**config.mk**
```make
export PLATFORM = asap7
export DESIGN_NAME = pill_line_emulator
export DESIGN_NICKNAME = d
export VERILOG_FILES = /design/src/rtl/pill_line_pkg.sv /design/src/rtl/pill_line_emulator_ms_timer.sv /design/src/rtl/pill_line_emulator.sv
export SDC_FILE = /design/constraint.sdc
export NUM_CORES = 1
export LEC_CHECK = 0
export ABC_AREA = 1
export BUFFER_PORTS_ARGS = -buffer_cell BUFx2_ASAP7_75t_R
export CORE_AREA = 3 3 13.9 14.1
export CORNER = BC
export CTS_CLUSTER_SIZE = 8
export DETAILED_ROUTE_END_ITERATION = 10
export DIE_AREA = 0 0 16.9 17.1
export PLACE_DENSITY_LB_ADDON = 0.25
export SYNTH_ARGS = -nofsm -noshare
export SYNTH_HDL_FRONTEND = slang
export SYNTH_SLANG_ARGS = --single-unit
```
**constraint.sdc**
```tcl
# times in ps, capacitances in fF
create_clock -name clk_1khz -period 229 [get_ports clk_1khz]
set_input_delay 22.9 -clock clk_1khz [delete_from_list [all_inputs] [get_ports clk_1khz]]
set_output_delay 22.9 -clock clk_1khz [all_outputs]
set_load 0.5 [all_outputs]
```
**src/rtl/pill_line_pkg.sv**
```systemverilog
// Shared encodings for the pill line plant model: FSM states, jitter LFSR, count limits.
// No logic beyond a pure LFSR step function.
package pill_line_pkg;

    typedef enum logic [1:0] {
        ST_IDLE   = 2'd0,
        ST_FEED   = 2'd1,
        ST_MOVE   = 2'd2,
        ST_JAMMED = 2'd3
    } line_state_t;

    localparam logic [7:0] LFSR_SEED        = 8'hA5;
    // Taps x^8 + x^6 + x^5 + x^4 mapped onto bit indices 7, 5, 4, 3.
    localparam logic [7:0] LFSR_TAPS        = 8'b1011_1000;
    localparam logic [9:0] PILL_COUNT_MAX   = 10'd999;
    localparam logic [6:0] BOTTLE_COUNT_MAX = 7'd99;

    function automatic logic [7:0] lfsr_next(input logic [7:0] cur);
        return {cur[6:0], ^(cur & LFSR_TAPS)};
    endfunction

endpackage

```
**src/rtl/pill_line_emulator_ms_timer.sv**
```systemverilog
// Loadable down-counter in clock cycles with a zero flag; load wins over run.
// Counting stops at zero and holds its value while run is low.
module ms_timer #(
    parameter int W = 16
) (
    input  logic         clk,
    input  logic         clr,
    input  logic         load,
    input  logic [W-1:0] load_val,
    input  logic         run,
    output logic         zero
);

    logic [W-1:0] count;

    always_ff @(posedge clk) begin
        if (clr) begin
            count <= '0;
        end else if (load) begin
            count <= load_val;
        end else if (run && (count != '0)) begin
            count <= count - 1'b1;
        end
    end

    assign zero = (count == '0);

endmodule

```
**src/rtl/pill_line_emulator.sv**
```systemverilog
// Bottling-line plant model: pill pulses while feeding, bottle moves on request, hopper stock.
// All outputs registered; PILL_JITTER_EN adds LFSR jitter to the pill period.
module pill_line_emulator
    import pill_line_pkg::*;
#(
    parameter int PILL_PERIOD_MS = 1000,
    parameter int PULSE_MS       = 20,
    parameter int BOTTLE_MOVE_MS = 1500,
    parameter int HOPPER_CAP     = 200,
    parameter int REFILL_PILLS   = 50
) (
    input  logic       clk_1khz,
    input  logic       clr,
    input  logic       feed_en,
    input  logic       bottle_req,
    input  logic       jam_inject,
    input  logic       drain_inject,
    input  logic       refill,
    output logic       hopper_level,
    output logic       conveyor_ok,
    output logic       bottle_in_place,
    output logic [7:0] pills_left,
    output logic [9:0] pill_count,
    output logic [6:0] bottle_count
);

    localparam int PW = $clog2(PILL_PERIOD_MS + 16) + 1;
    localparam int MW = $clog2(BOTTLE_MOVE_MS) + 1;
    localparam int CW = $clog2(PULSE_MS + 1);

    line_state_t   state;
    logic          req_q;
    logic          refill_q;
    logic [CW-1:0] pulse_cnt;
    logic          req_edge;
    logic          refill_edge;
    logic          in_move;
    logic          dispense;
    logic          period_zero;
    logic          move_zero;
    logic          load_period;
    logic          load_move;
    logic          run_move;
    logic [PW-1:0] reload_val;
    logic [8:0]    stock_sum;
    logic [7:0]    stock_next;

    assign req_edge    = bottle_req & ~req_q;
    assign refill_edge = refill & ~refill_q;
    assign in_move     = (state == ST_MOVE) || (state == ST_JAMMED);
    assign dispense    = (state == ST_FEED) && feed_en && period_zero && (pills_left != 8'd0);
    assign load_period = ((state == ST_IDLE) && !req_edge && feed_en && bottle_in_place)
                      || ((state == ST_FEED) && period_zero);
    assign load_move   = req_edge && !in_move;
    // Jam freezes the move timer; the cycle jam drops already counts again.
    assign run_move    = in_move && !jam_inject;

`ifdef PILL_JITTER_EN
    logic [7:0] lfsr;

    always_ff @(posedge clk_1khz) begin
        if (clr) begin
            lfsr <= LFSR_SEED;
        end else if (dispense) begin
            lfsr <= lfsr_next(lfsr);
        end
    end

    assign reload_val = PW'(PILL_PERIOD_MS - 1) + PW'(lfsr[3:0]);
`else
    assign reload_val = PW'(PILL_PERIOD_MS - 1);
`endif

    ms_timer #(.W(PW)) u_period_timer (
        .clk      (clk_1khz),
        .clr      (clr),
        .load     (load_period),
        .load_val (reload_val),
        .run      (state == ST_FEED),
        .zero     (period_zero)
    );

    ms_timer #(.W(MW)) u_move_timer (
        .clk      (clk_1khz),
        .clr      (clr),
        .load     (load_move),
        .load_val (MW'(BOTTLE_MOVE_MS - 1)),
        .run      (run_move),
        .zero     (move_zero)
    );

    // Stock math runs 9 bits wide so refill overshoot saturates instead of wrapping.
    always_comb begin
        stock_sum = {1'b0, pills_left}
                  + (refill_edge ? 9'(REFILL_PILLS) : 9'd0)
                  - (dispense ? 9'd1 : 9'd0);
        if (drain_inject) begin
            stock_next = 8'd0;
        end else if (stock_sum > 9'(HOPPER_CAP)) begin
            stock_next = 8'(HOPPER_CAP);
        end else begin
            stock_next = stock_sum[7:0];
        end
    end

    always_ff @(posedge clk_1khz) begin
        if (clr) begin
            state           <= ST_IDLE;
            req_q           <= 1'b0;
            refill_q        <= 1'b0;
            pulse_cnt       <= '0;
            hopper_level    <= 1'b0;
            conveyor_ok     <= 1'b1;
            bottle_in_place <= 1'b1;
            pills_left      <= 8'(HOPPER_CAP);
            pill_count      <= 10'd0;
            bottle_count    <= 7'd0;
        end else begin
            req_q       <= bottle_req;
            refill_q    <= refill;
            conveyor_ok <= ~jam_inject;
            pills_left  <= stock_next;

            // Pulse stretcher runs independently of the FSM so a pulse always completes.
            if (dispense) begin
                hopper_level <= 1'b1;
                pulse_cnt    <= CW'(PULSE_MS - 1);
            end else if (pulse_cnt != '0) begin
                pulse_cnt <= pulse_cnt - 1'b1;
            end else begin
                hopper_level <= 1'b0;
            end

            if (dispense && (pill_count != PILL_COUNT_MAX)) begin
                pill_count <= pill_count + 10'd1;
            end

            case (state)
                ST_IDLE: begin
                    if (req_edge) begin
                        state           <= ST_MOVE;
                        bottle_in_place <= 1'b0;
                    end else if (feed_en && bottle_in_place) begin
                        state <= ST_FEED;
                    end
                end
                ST_FEED: begin
                    if (req_edge) begin
                        state           <= ST_MOVE;
                        bottle_in_place <= 1'b0;
                    end else if (!feed_en) begin
                        state <= ST_IDLE;
                    end
                end
                default: begin
                    if (jam_inject) begin
                        state <= ST_JAMMED;
                    end else if (move_zero) begin
                        state           <= ST_IDLE;
                        bottle_in_place <= 1'b1;
                        pill_count      <= 10'd0;
                        bottle_count    <= (bottle_count == BOTTLE_COUNT_MAX) ? 7'd0
                                                                             : bottle_count + 7'd1;
                    end else begin
                        state <= ST_MOVE;
                    end
                end
            endcase
        end
    end

endmodule

```
==> run_results.csv, run 1 <==
group,metric,value,unit
layout,final_nets,552,
route,dr_wl_m4,51,um
route,viasPerCell,5.79,
synthesis,syn_nets,427,
floorplanning,std_cell_rows,40,
layout,layout_common_cells,"BUFx3, INVx1, DFFHQNx1, NOR2x1, BUFx2",
placed_design,pre_cts_ws,-17.1,ps
critical_path,r2r-end,"pill_count[8]",
timing,finalSetupViolCount,14,
placed_design,dp_hpwl,768,um
timing,fin_skew,3.04,ps
placed_design,dpl_cell_area,62.0,sq um
critical_path,crit_path_end_kind,"register",
synthesis,ys_seq_elements,60,
critical_path,cp_max_fo,6,
power_and_ir_drop,p_seq_frac,0.259,
timing,tightestPinTransition,87.6,ps
synthesis,yosysWarningCount,1,
global_routing,grt_pass1_vias,3532,
clocking,path_clk_slew,15,ps
route,drt_iter0_drc,30,
clocking,cts_num_sinks,60,
global_routing,grt_max_degree,16,
outcome,violations,"setup timing",
layout,layout_commonest_cell,"BUFx3",
route,via_count,3649,
timing,layout_setup_ws,-13.2,ps
clocking,cts_buffers,9,
clocking,cts_root_buffer,"BUFx4",
floorplanning,die_area,289,sq um
outcome,status,"finished, violations left",
floorplanning,core,117,sq um
min_path,holdPathStages,3,
route,wl,970,um
job,cap_violations,0,
critical_path,r2r_cells,13,
timing,rsz0062_at_grt,"true",
floorplanning,die_h,17.1,um
power_and_ir_drop,power_frac_comb,0.592,
clocking,htree_levels,3,
power_and_ir_drop,cellPowerDensity,31400,nW/um^2
critical_path,arrival,280,ps
power_and_ir_drop,p_sw,779,uW
min_path,holdPathEnd,"req_q",
route,m3_wirelength,490,um
power_and_ir_drop,max-vdd-ir-drop,19.1,mV
layout,final_area,65.6,sq um
timing,drv_slew,0,
global_routing,grt_pass1_wl,1590,um
synthesis,ys_types,34,
route,post_drt_wl_per_cell,1.54,um
clocking,cts_buffer_depth,2,
placed_design,gp_congestion,0.508,
clocking,insertion_delay,46,ps
timing,hold_violations,0,
layout,drive_gt1_frac,0.444,
power_and_ir_drop,sw_frac_of_total,0.378,
critical_path,r2r_start,"pills_left[1]",
critical_path,worstSetupPathType,"register to register",
min_path,hold_class,"primary input to register",
timing,slew_headroom,0.726,
min_path,hp-start,"bottle_req",
floorplanning,start_util,0.442,
power_and_ir_drop,internal-power,1.28,mW
layout,antennaDiodeCount,0,
power_and_ir_drop,leakage,45.3,nW
synthesis,netlist_instances,420,
floorplanning,die_w,16.9,um
global_routing,grt_overflow,0,
synthesis,netlist_area,51.8,sq um
clocking,cts_tree,"done",
power_and_ir_drop,pwr-share-clk,0.149,
critical_path,required,267,ps
floorplanning,ioPinCount,35,
route,wl_m2,400,um
critical_path,r2r_slack,-13,ps
route,drc,0,
route,dr.pass1.iters,2,
timing,max_freq,4130,MHz
layout,area_growth,26.7,%
route,postRouteAntennaNets,0,
critical_path,start_kind,"register",
synthesis,syn_area_per_cell,0.123,sq um
placed_design,buffer_ports.inserted,34,
synthesis,yosysSeqAreaShare,0.338,
timing,period_needed,242,ps
timing,period_share,1.06,
global_routing,grt_usage,0.0414,
-- synth_stat cells (all sizes together) --
library cell  count  area [sq um]
INV              72          3.21
DFFHQN           60          17.5
NOR2             44          4.08
NAND2            42          4.02
AND2             35          3.41
AND3             30          2.62
AO21             19          1.66
AOI21            19          2.22
OA21             19          1.94
OAI21            17          1.98
XOR2             16          2.62
BUF               8         0.729
XNOR2             6         0.962
AND4              5         0.510
NAND3             5          1.06
AOI221            4         0.816
OR4               4         0.423
NOR3              3         0.612
OA211             3         0.350
AOI211            2         0.350
OR2               2         0.175
OR3               2         0.175
AND5              1         0.117
MAJ               1         0.131
OR5               1         0.117
-- cells by family after synthesis --
kind of cell	share of synthesized area
and+or+nand+nor	0.335
AOI/OAI and AO/OA	0.180
buffers and inverters	0.0760
DFF	0.338
xor gates and xnor gates	0.0692
adders and majority gates	0.00253
-- through the flow --
stage	std cells	utilization	hold WS (ps)	setup TNS [ps]	power, mW
global placement	594	0.529	34.1	-136	1.72
CTS	621	0.552	2.36	-115	2.06
global route	630	0.560	1.68	-240	2.13
floorplan	420	-	18.6	-97.9	1.40
detailed placement	594	0.529	34.1	-170	1.73
finish	630	0.560	4.55	-126	2.06
-- power by group through the flow --
stage	Sequential [mW]	Clock (mW)	Combinational [mW]
CTS	0.536	0.310	1.22
global route	0.538	0.321	1.27
floorplan	0.568	0	0.835
finish	0.535	0.306	1.22
detailed placement	0.548	0	1.18
global placement	0.548	0	1.18
-- sequential cells by signal, summed over array words and instances, names as in the netlist --
name	cells
bottle_in_place	1
pills_left	8
hopper_level	1
req_q	1
u_move_timer.count	12
state	2
pill_count	10
refill_q	1
u_period_timer.count	11
pulse_cnt	5
conveyor_ok	1
bottle_count	7
-- timing repair --
action / 4_1_cts / 5_1_grt
resized for setup: 4 / 2
endpoints found under the hold margin: 6 / 0
setup buffers: 6 / 9
cloned: 0 / 0
endpoints found under the setup margin: 13 / 13
hold buffers: 5 / 0
pin swaps: 12 / 10
-- worst max-delay path by stage --
stage          cells after the start            end                    start  slack [ps]
5_1_grt                           13  pills_left[3]                 refill_q         -21
4_1_cts                           12  pills_left[3]                 refill_q         -13
3_5_place_dp                      13  pills_left[3]                 refill_q         -17
3_3_place_gp                      14  pills_left[3]                 refill_q         -14
2_1_floorplan                     13  pills_left[0]  u_period_timer.count[1]         -12
6_report                          13  pill_count[8]            pills_left[1]         -13
-- layout make-up --
cell class | count | area (sq um)
Timing Repair Buffer | 122 | 10.2
Clock buffer | 13 | 1.46
Inverter | 72 | 3.24
Clock inverter | 3 | 0.219
Fill cell | 630 | 51.6
Multi-Input combinational cell | 280 | 30.6
Sequential cell | 60 | 17.6
Tap cell | 80 | 2.33
-- metal layers --
metal,vias up,track usage,share of wire
M7,-,0,0
M4,38,0.0152,0.053
M6,0,0,0
M3,86,0.0838,0.51
M1,1585,-,-
M2,1940,0.0876,0.41
M5,0,0.0137,0.028
-- critical path, cell delays in order, from the launching register on --
cell      delay, ps
DFFHQNx2         52
NAND2x2          15
INVx2             6
NAND2x1           8
OAI21x1          10
NOR2x2           14
BUFx3            17
BUFx6f           13
NAND3x2           8
OR4x2            39
NOR3x2           17
AND2x4           16
OAI21x1           8
NOR2x1            8
No activity file was read; power rests on OpenSTA's default activity.
==> inputs of run 2 (changes only) <==
CORE_AREA = 3 3 18.5 18.7   (was 3 3 13.9 14.1)
CTS_CLUSTER_DIAMETER = 20   (was default)
DIE_AREA = 0 0 21.5 21.7   (was 0 0 16.9 17.1)
SYNTH_HIERARCHICAL = 1   (was default)
SYNTH_MINIMUM_KEEP_SIZE = 0   (was default)
==> run 2 against run 1 <==
  * The run still ends with setup timing unresolved
  * Power is 23% higher
  * Routed wire length grew 32%
  * Combinational power increased by 25%
  * Setup slack got worse by 20 ps
  * First-iteration DRC count grew 130%
==> run_results.csv, run 2 <==
group,metric,value,unit
floorplanning,ioPinCount,35,
critical_path,r2r_start,"u_period_timer/count[3]",
global_routing,grt_pass1_vias,4266,
placed_design,dp.cells,747,
route,viasPerCell,5.59,
critical_path,r2r_slack,-33,ps
global_routing,grt_usage,0.0338,
power_and_ir_drop,power.total,2.53,mW
synthesis,netlist_area,61.4,sq um
critical_path,required,266,ps
floorplanning,core,238,sq um
clocking,cts_buffer_depth,2,
timing,fin_skew,3.15,ps
layout,largest_register_ffs,12,
synthesis,synth_top_area_frac,0.285,
floorplanning,start_util,0.258,
timing,layout_setup_ws,-33.1,ps
critical_path,arrival,299,ps
layout,multi_input_area,39.8,sq um
floorplanning,die_area,467,sq um
timing,slew_headroom,0.762,
min_path,hold_class,"primary input to register",
min_path,hp-start,"refill",
clocking,cts_num_sinks,60,
layout,nFillCells,1137,
global_routing,grt_max_degree,19,
route,post_drt_wl_per_cell,1.64,um
critical_path,crit_chain,"NAND2x2 -> NOR2x2 -> NAND3x1 -> INVx1 -> NAND3x1 -> NOR2x1 -> NAND3x1 -> BUFx3 -> AOI211x1 -> OAI21x1 -> NAND2x1 -> NOR2x1 -> OAI21x1 -> BUFx6f -> NOR3x1",
timing,finalSetupViolCount,21,
route,drt_iter0_drc,68,
synthesis,yosysSeqAreaShare,0.285,
synthesis,netlist_instances,514,
clocking,insertion_delay,47,ps
timing,period_needed,262,ps
power_and_ir_drop,leakage,52.7,nW
route,postRouteAntennaNets,0,
layout,antennaDiodeCount,0,
synthesis,postSynth.asyncResetShare,0,
critical_path,worstSetupPathType,"register to register",
clocking,cts_root_buffer,"BUFx4",
min_path,holdPathStages,3,
synthesis,yosys.area.top_type,"DFFHQNx1",
floorplanning,std_cell_rows,57,
placed_design,dpl_cell_area,74.2,sq um
placed_design,dp_hpwl,1030,um
layout,seqCellArea,17.5,sq um
timing,max_freq,3820,MHz
layout,final_cells,780,
synthesis,ys_seq_elements,60,
critical_path,start_kind,"register",
synthesis,synthFlopType,"DFFHQNx1",
synthesis,ys_top_cells_by_count,"INVx1, NAND2x1, DFFHQNx1",
timing,rsz0062_at_grt,"true",
critical_path,crit_top_cell,"NAND3x1",
critical_path,cp_slowest_stage_delay,47,ps
placed_design,gp_congestion,0.524,
critical_path,path_depth,15,
synthesis,ys_types,36,
min_path,holdPathEnd,"refill_q",
timing,tightestPinTransition,76.1,ps
layout,drive_gt1_frac,0.375,
critical_path,cpMaxStageDelayCell,"DFFHQNx1",
synthesis,yosysWarningCount,34,
timing,period_share,1.14,
synthesis,syn_area_per_cell,0.119,sq um
power_and_ir_drop,cellPowerDensity,32000,nW/um^2
layout,final_nets,668,
critical_path,r2r_cells,15,
power_and_ir_drop,max-vdd-ir-drop,10.2,mV
route,wl,1280,um
route,drc,0,
outcome,violations,"setup timing",
clocking,path_clk_slew,16,ps
critical_path,cp_max_fo,4,
global_routing,grt_overflow,0,
clocking,cts_buffers,9,
critical_path,crit_family,"simple AND/OR/NAND/NOR gates",
job,cap_violations,0,
layout,area_growth,28.8,%
timing,hold_violations,0,
route,dr.pass1.iters,3,
floorplanning,die_h,21.7,um
synthesis,yosys.cell_count.top_type,"INVx1",
clocking,htree_levels,3,
layout,final_area,79.1,sq um
critical_path,crit_path_end_kind,"register",
global_routing,grt_pass1_wl,2070,um
outcome,status,"finished, violations left",
synthesis,synth.area.top_cells,"DFFHQNx1, NAND2x1, AOI21x1",
layout,largest-register,"u_move_timer/count",
clocking,cts_tree,"done",
floorplanning,die_w,21.5,um
timing,drv_slew,0,
layout,layout_common_cells,"BUFx3, INVx1, NAND2x1, DFFHQNx1, NOR2x1",
critical_path,r2r-end,"pills_left[0]",
critical_path,critPathBufInv,3,
layout,layout_commonest_cell,"BUFx3",
route,via_count,4357,
layout,largestRegisters,"u_move_timer/count x12, u_period_timer/count x11, pill_count x10",
placed_design,buffer_ports.inserted,34,
## run 2: logic make-up (layout without fill, tap and decap cells)
family                    Yosys count  after routing  share of synthesized area
and+or+nand+nor                   213            213                      0.352
AOI/OAI and AO/OA                 118            118                      0.217
buffers and inverters              97            228                     0.0810
DFF                                60             60                      0.285
xor gates and xnor gates           24             24                     0.0634
other                               2             23                    0.00142
## run 2: timing repair
action | 4_1_cts | 5_1_grt
hold buffers | 7 | 0
setup buffers | 3 | 8
endpoints found under the setup margin | 21 | 31
gates resized for setup | 12 | 7
hold endpoints to repair | 9 | 0
pin swaps | 15 | 9
## run 2: worst max-delay path by stage
stage,slack (ps),start,endpoint
2_1_floorplan,-61,u_period_timer/count[0],pills_left[0]
3_3_place_gp,-42,u_period_timer/count[3],pills_left[0]
3_5_place_dp,-48,u_period_timer/count[3],pills_left[0]
4_1_cts,-41,u_period_timer/count[3],pills_left[0]
5_1_grt,-45,u_period_timer/count[3],pills_left[0]
6_report,-33,u_period_timer/count[3],pills_left[0]
## run 2: layout make-up
class	count	share of cell area
tap	114	0.0420
multi-input combinational	355	0.503
timing repair buffer	127	0.138
tie	23	0.0127
clock inverter	2	0.00221
clock buffer	14	0.0301
sequential	60	0.221
inverter	85	0.0505
## run 2: where the power goes
part,internal (mW),switching [mW],total [mW],leakage (nW)
combinational,0.739,0.788,1.53,40.7
clock,0.284,0.167,0.451,2.27
sequential,0.500,0.0546,0.555,9.69
total,1.52,1.01,2.53,52.7
## run 2: tightest hold or removal path, cell delays in order
cell and delay, ps:
BUFx2 12, BUFx3 13, AND2x2 13
## run 2: per-layer routing
layer,global-route usage,share of wire,routed length [um]
M7,0,0,0
M6,0,0,0
M5,0.0114,0.027,35
M4,0.00898,0.045,58
M3,0.0659,0.48,619
M2,0.0777,0.44,568
## run 2: per-stage QoR
stage	util	setup WS, ps	hold slack, ps	TNS, ps
final	0.333	-33.1	3.44	-362
after global routing	0.333	-45.4	0.381	-609
after CTS	0.329	-40.8	0.753	-478
after detailed placement	0.312	-48.0	35.0	-569
after global placement	0.312	-41.6	35.1	-496
after floorplan	-	-60.5	17.6	-673
==> inputs of run 3 (changes only) <==
BUFFER_PORTS_ARGS = default   (was -buffer_cell BUFx2_ASAP7_75t_R)
DONT_BUFFER_PORTS = 1   (was default)
==> run 3 against run 2 <==
  * The run ends with hold timing, setup timing unresolved
  * Largest cell class unchanged
  * Die area did not move
  * Highest routed layer unchanged
  * Non-clock buffer count is 21 higher
  * Count of clock-buffer cells in the layout is the same
  * Critical path depth decreased by 1
  * Largest power group unchanged
  * Design area rose by 1.4%
==> run_results.csv, run 3 (synthesis gave the netlist of run 2 again) <==
group,metric,value,unit
outcome,status,"finished, violations left",
outcome,violations,"hold timing, setup timing",
layout,final_nets,689,
layout,seqCellArea,17.5,sq um
timing,hold_violations,13,
timing,whs,-13.1,ps
critical_path,required,272,ps
layout,layout_commonest_cell,"BUFx3",
critical_path,r2r-end,"pills_left[1]",
timing,slew_headroom,0.751,
floorplanning,start_util,0.258,
min_path,hold_class,"primary input to register",
clocking,path_clk_slew,15,ps
timing,period_needed,264,ps
critical_path,worstSetupPathType,"register to register",
critical_path,r2r_start,"u_period_timer/count[8]",
critical_path,r2r_slack,-35,ps
power_and_ir_drop,max-vdd-ir-drop,10.0,mV
route,viasPerCell,5.59,
timing,tightestPinTransition,79.6,ps
layout,layout_common_cells,"BUFx3, INVx1, NAND2x1, DFFHQNx1, NOR2x1",
clocking,htree_levels,3,
floorplanning,die_area,467,sq um
critical_path,crit_family,"simple AND/OR/NAND/NOR gates",
timing,period_share,1.15,
placed_design,buffer_ports.inserted,0,
critical_path,start_kind,"register",
layout,largest-register,"u_move_timer/count",
timing,layout_setup_ws,-34.7,ps
layout,largestRegisters,"u_move_timer/count x12, u_period_timer/count x11, pill_count x10",
min_path,holdPathEnd,"u_period_timer/count[10]",
critical_path,arrival,307,ps
placed_design,gp_congestion,0.525,
route,dr.pass1.iters,4,
critical_path,cpMaxStageDelayCell,"DFFHQNx1",
critical_path,critPathBufInv,2,
clocking,cts_tree,"done",
min_path,hp-start,"clr",
global_routing,grt_pass1_vias,4447,
layout,largest_register_ffs,12,
power_and_ir_drop,cellPowerDensity,30300,nW/um^2
floorplanning,core,238,sq um
floorplanning,ioPinCount,35,
route,via_count,4463,
timing,rsz0062_at_grt,"true",
route,wl,1310,um
layout,antennaDiodeCount,0,
timing,fin_skew,2.83,ps
clocking,cts_root_buffer,"BUFx4",
placed_design,dp_hpwl,1040,um
timing,finalSetupViolCount,18,
route,post_drt_wl_per_cell,1.64,um
clocking,insertion_delay,47,ps
floorplanning,die_w,21.5,um
global_routing,grt_overflow,0,
layout,multi_input_area,39.8,sq um
power_and_ir_drop,power.total,2.43,mW
critical_path,cp_max_fo,5,
layout,drive_gt1_frac,0.393,
floorplanning,std_cell_rows,57,
min_path,holdPathStages,2,
route,drt_iter0_drc,38,
global_routing,grt_max_degree,22,
critical_path,crit_start,"u_period_timer/count[8]",
critical_path,r2r_cells,14,
clocking,cts_buffer_depth,2,
clocking,cts_buffers,9,
job,cap_violations,0,
critical_path,crit_path_end_kind,"register",
route,postRouteAntennaNets,0,
layout,area_growth,30.6,%
timing,max_freq,3790,MHz
floorplanning,die_h,21.7,um
layout,nFillCells,1150,
route,drc,0,
global_routing,grt_pass1_wl,2120,um
critical_path,crit_chain,"NAND2x1 -> NOR2x1 -> NAND3x1 -> INVx1 -> NAND3x1 -> NOR2x1 -> NAND2x2 -> INVx2 -> AO21x1 -> OAI21x1 -> XNOR2x1 -> NAND2x1 -> OAI21x1 -> NOR3x1",
clocking,cts_num_sinks,60,
placed_design,dpl_cell_area,72.6,sq um
layout,final_area,80.2,sq um
global_routing,grt_usage,0.0345,
critical_path,cp_slowest_stage_delay,40,ps
power_and_ir_drop,leakage,54.0,nW
timing,drv_slew,0,
-- run 3: worst max-delay path by stage --
stage,slack (ps),to,cells after the start
after floorplan,-61,pills_left[0],14
after global placement,-39,pills_left[0],14
after detailed placement,-43,pills_left[1],14
after CTS,-36,pills_left[1],14
after global routing,-48,pills_left[2],14
final,-35,pills_left[1],14
-- run 3: worst register-to-register path: cells and delay by family, from the launching register on --
kind                      cells  stage delay, ps
DFF                           1              40
xor gates and xnor gates      1              19
and+or+nand+nor               8             118
buffers and inverters         2              19
AOI/OAI and AO/OA             3              65
-- run 3: power breakdown --
group / switching [mW] / leakage [nW] / internal (mW)
combinational: 0.794 / 42.9 / 0.754
sequential: 0.0515 / 9.73 / 0.502
clock: 0.144 / 1.40 / 0.183
-- run 3: timing repair --
| action | in CTS | in global routing |
|---|---|---|
| hold endpoints to repair | 29 | 18 |
| endpoints found under the setup margin | 14 | 25 |
| setup buffers | 4 | 19 |
| gates resized for setup | 1 | 18 |
| cloned | 0 | 0 |
| pin swaps | 3 | 10 |
| hold buffers | 38 | 4 |
-- run 3: layout make-up --
class | instances | share of cell area
Multi-Input combinational cell | 355 | 0.496
Tap cell | 114 | 0.0414
Timing Repair Buffer | 148 | 0.160
Inverter | 85 | 0.0500
Clock buffer | 14 | 0.0216
Tie cell | 23 | 0.0125
Sequential cell | 60 | 0.218
-- run 3: metrics by stage --
| step | worst slack [ps] | utilization | instances | TNS (ps) |
|---|---|---|---|---|
| floorplan | -60.5 | - | 535 | -673 |
| global placement | -38.5 | 0.306 | 723 | -423 |
| detailed placement | -43.3 | 0.306 | 723 | -474 |
| CTS | -35.8 | 0.327 | 779 | -435 |
| global route | -48.1 | 0.337 | 799 | -729 |
| finish | -34.7 | 0.337 | 799 | -494 |
-- run 3: metal layers --
layer  part of all wire  track usage  routed length, um  vias up
M5                0.027       0.0113                 35        0
M4                0.076       0.0142                100       36
M1                    -            -                  -     1930
M7                    0            0                  0        -
M2                 0.41       0.0740                540     2392
M3                 0.48       0.0683                635      105
M6                    0            0                  0        0
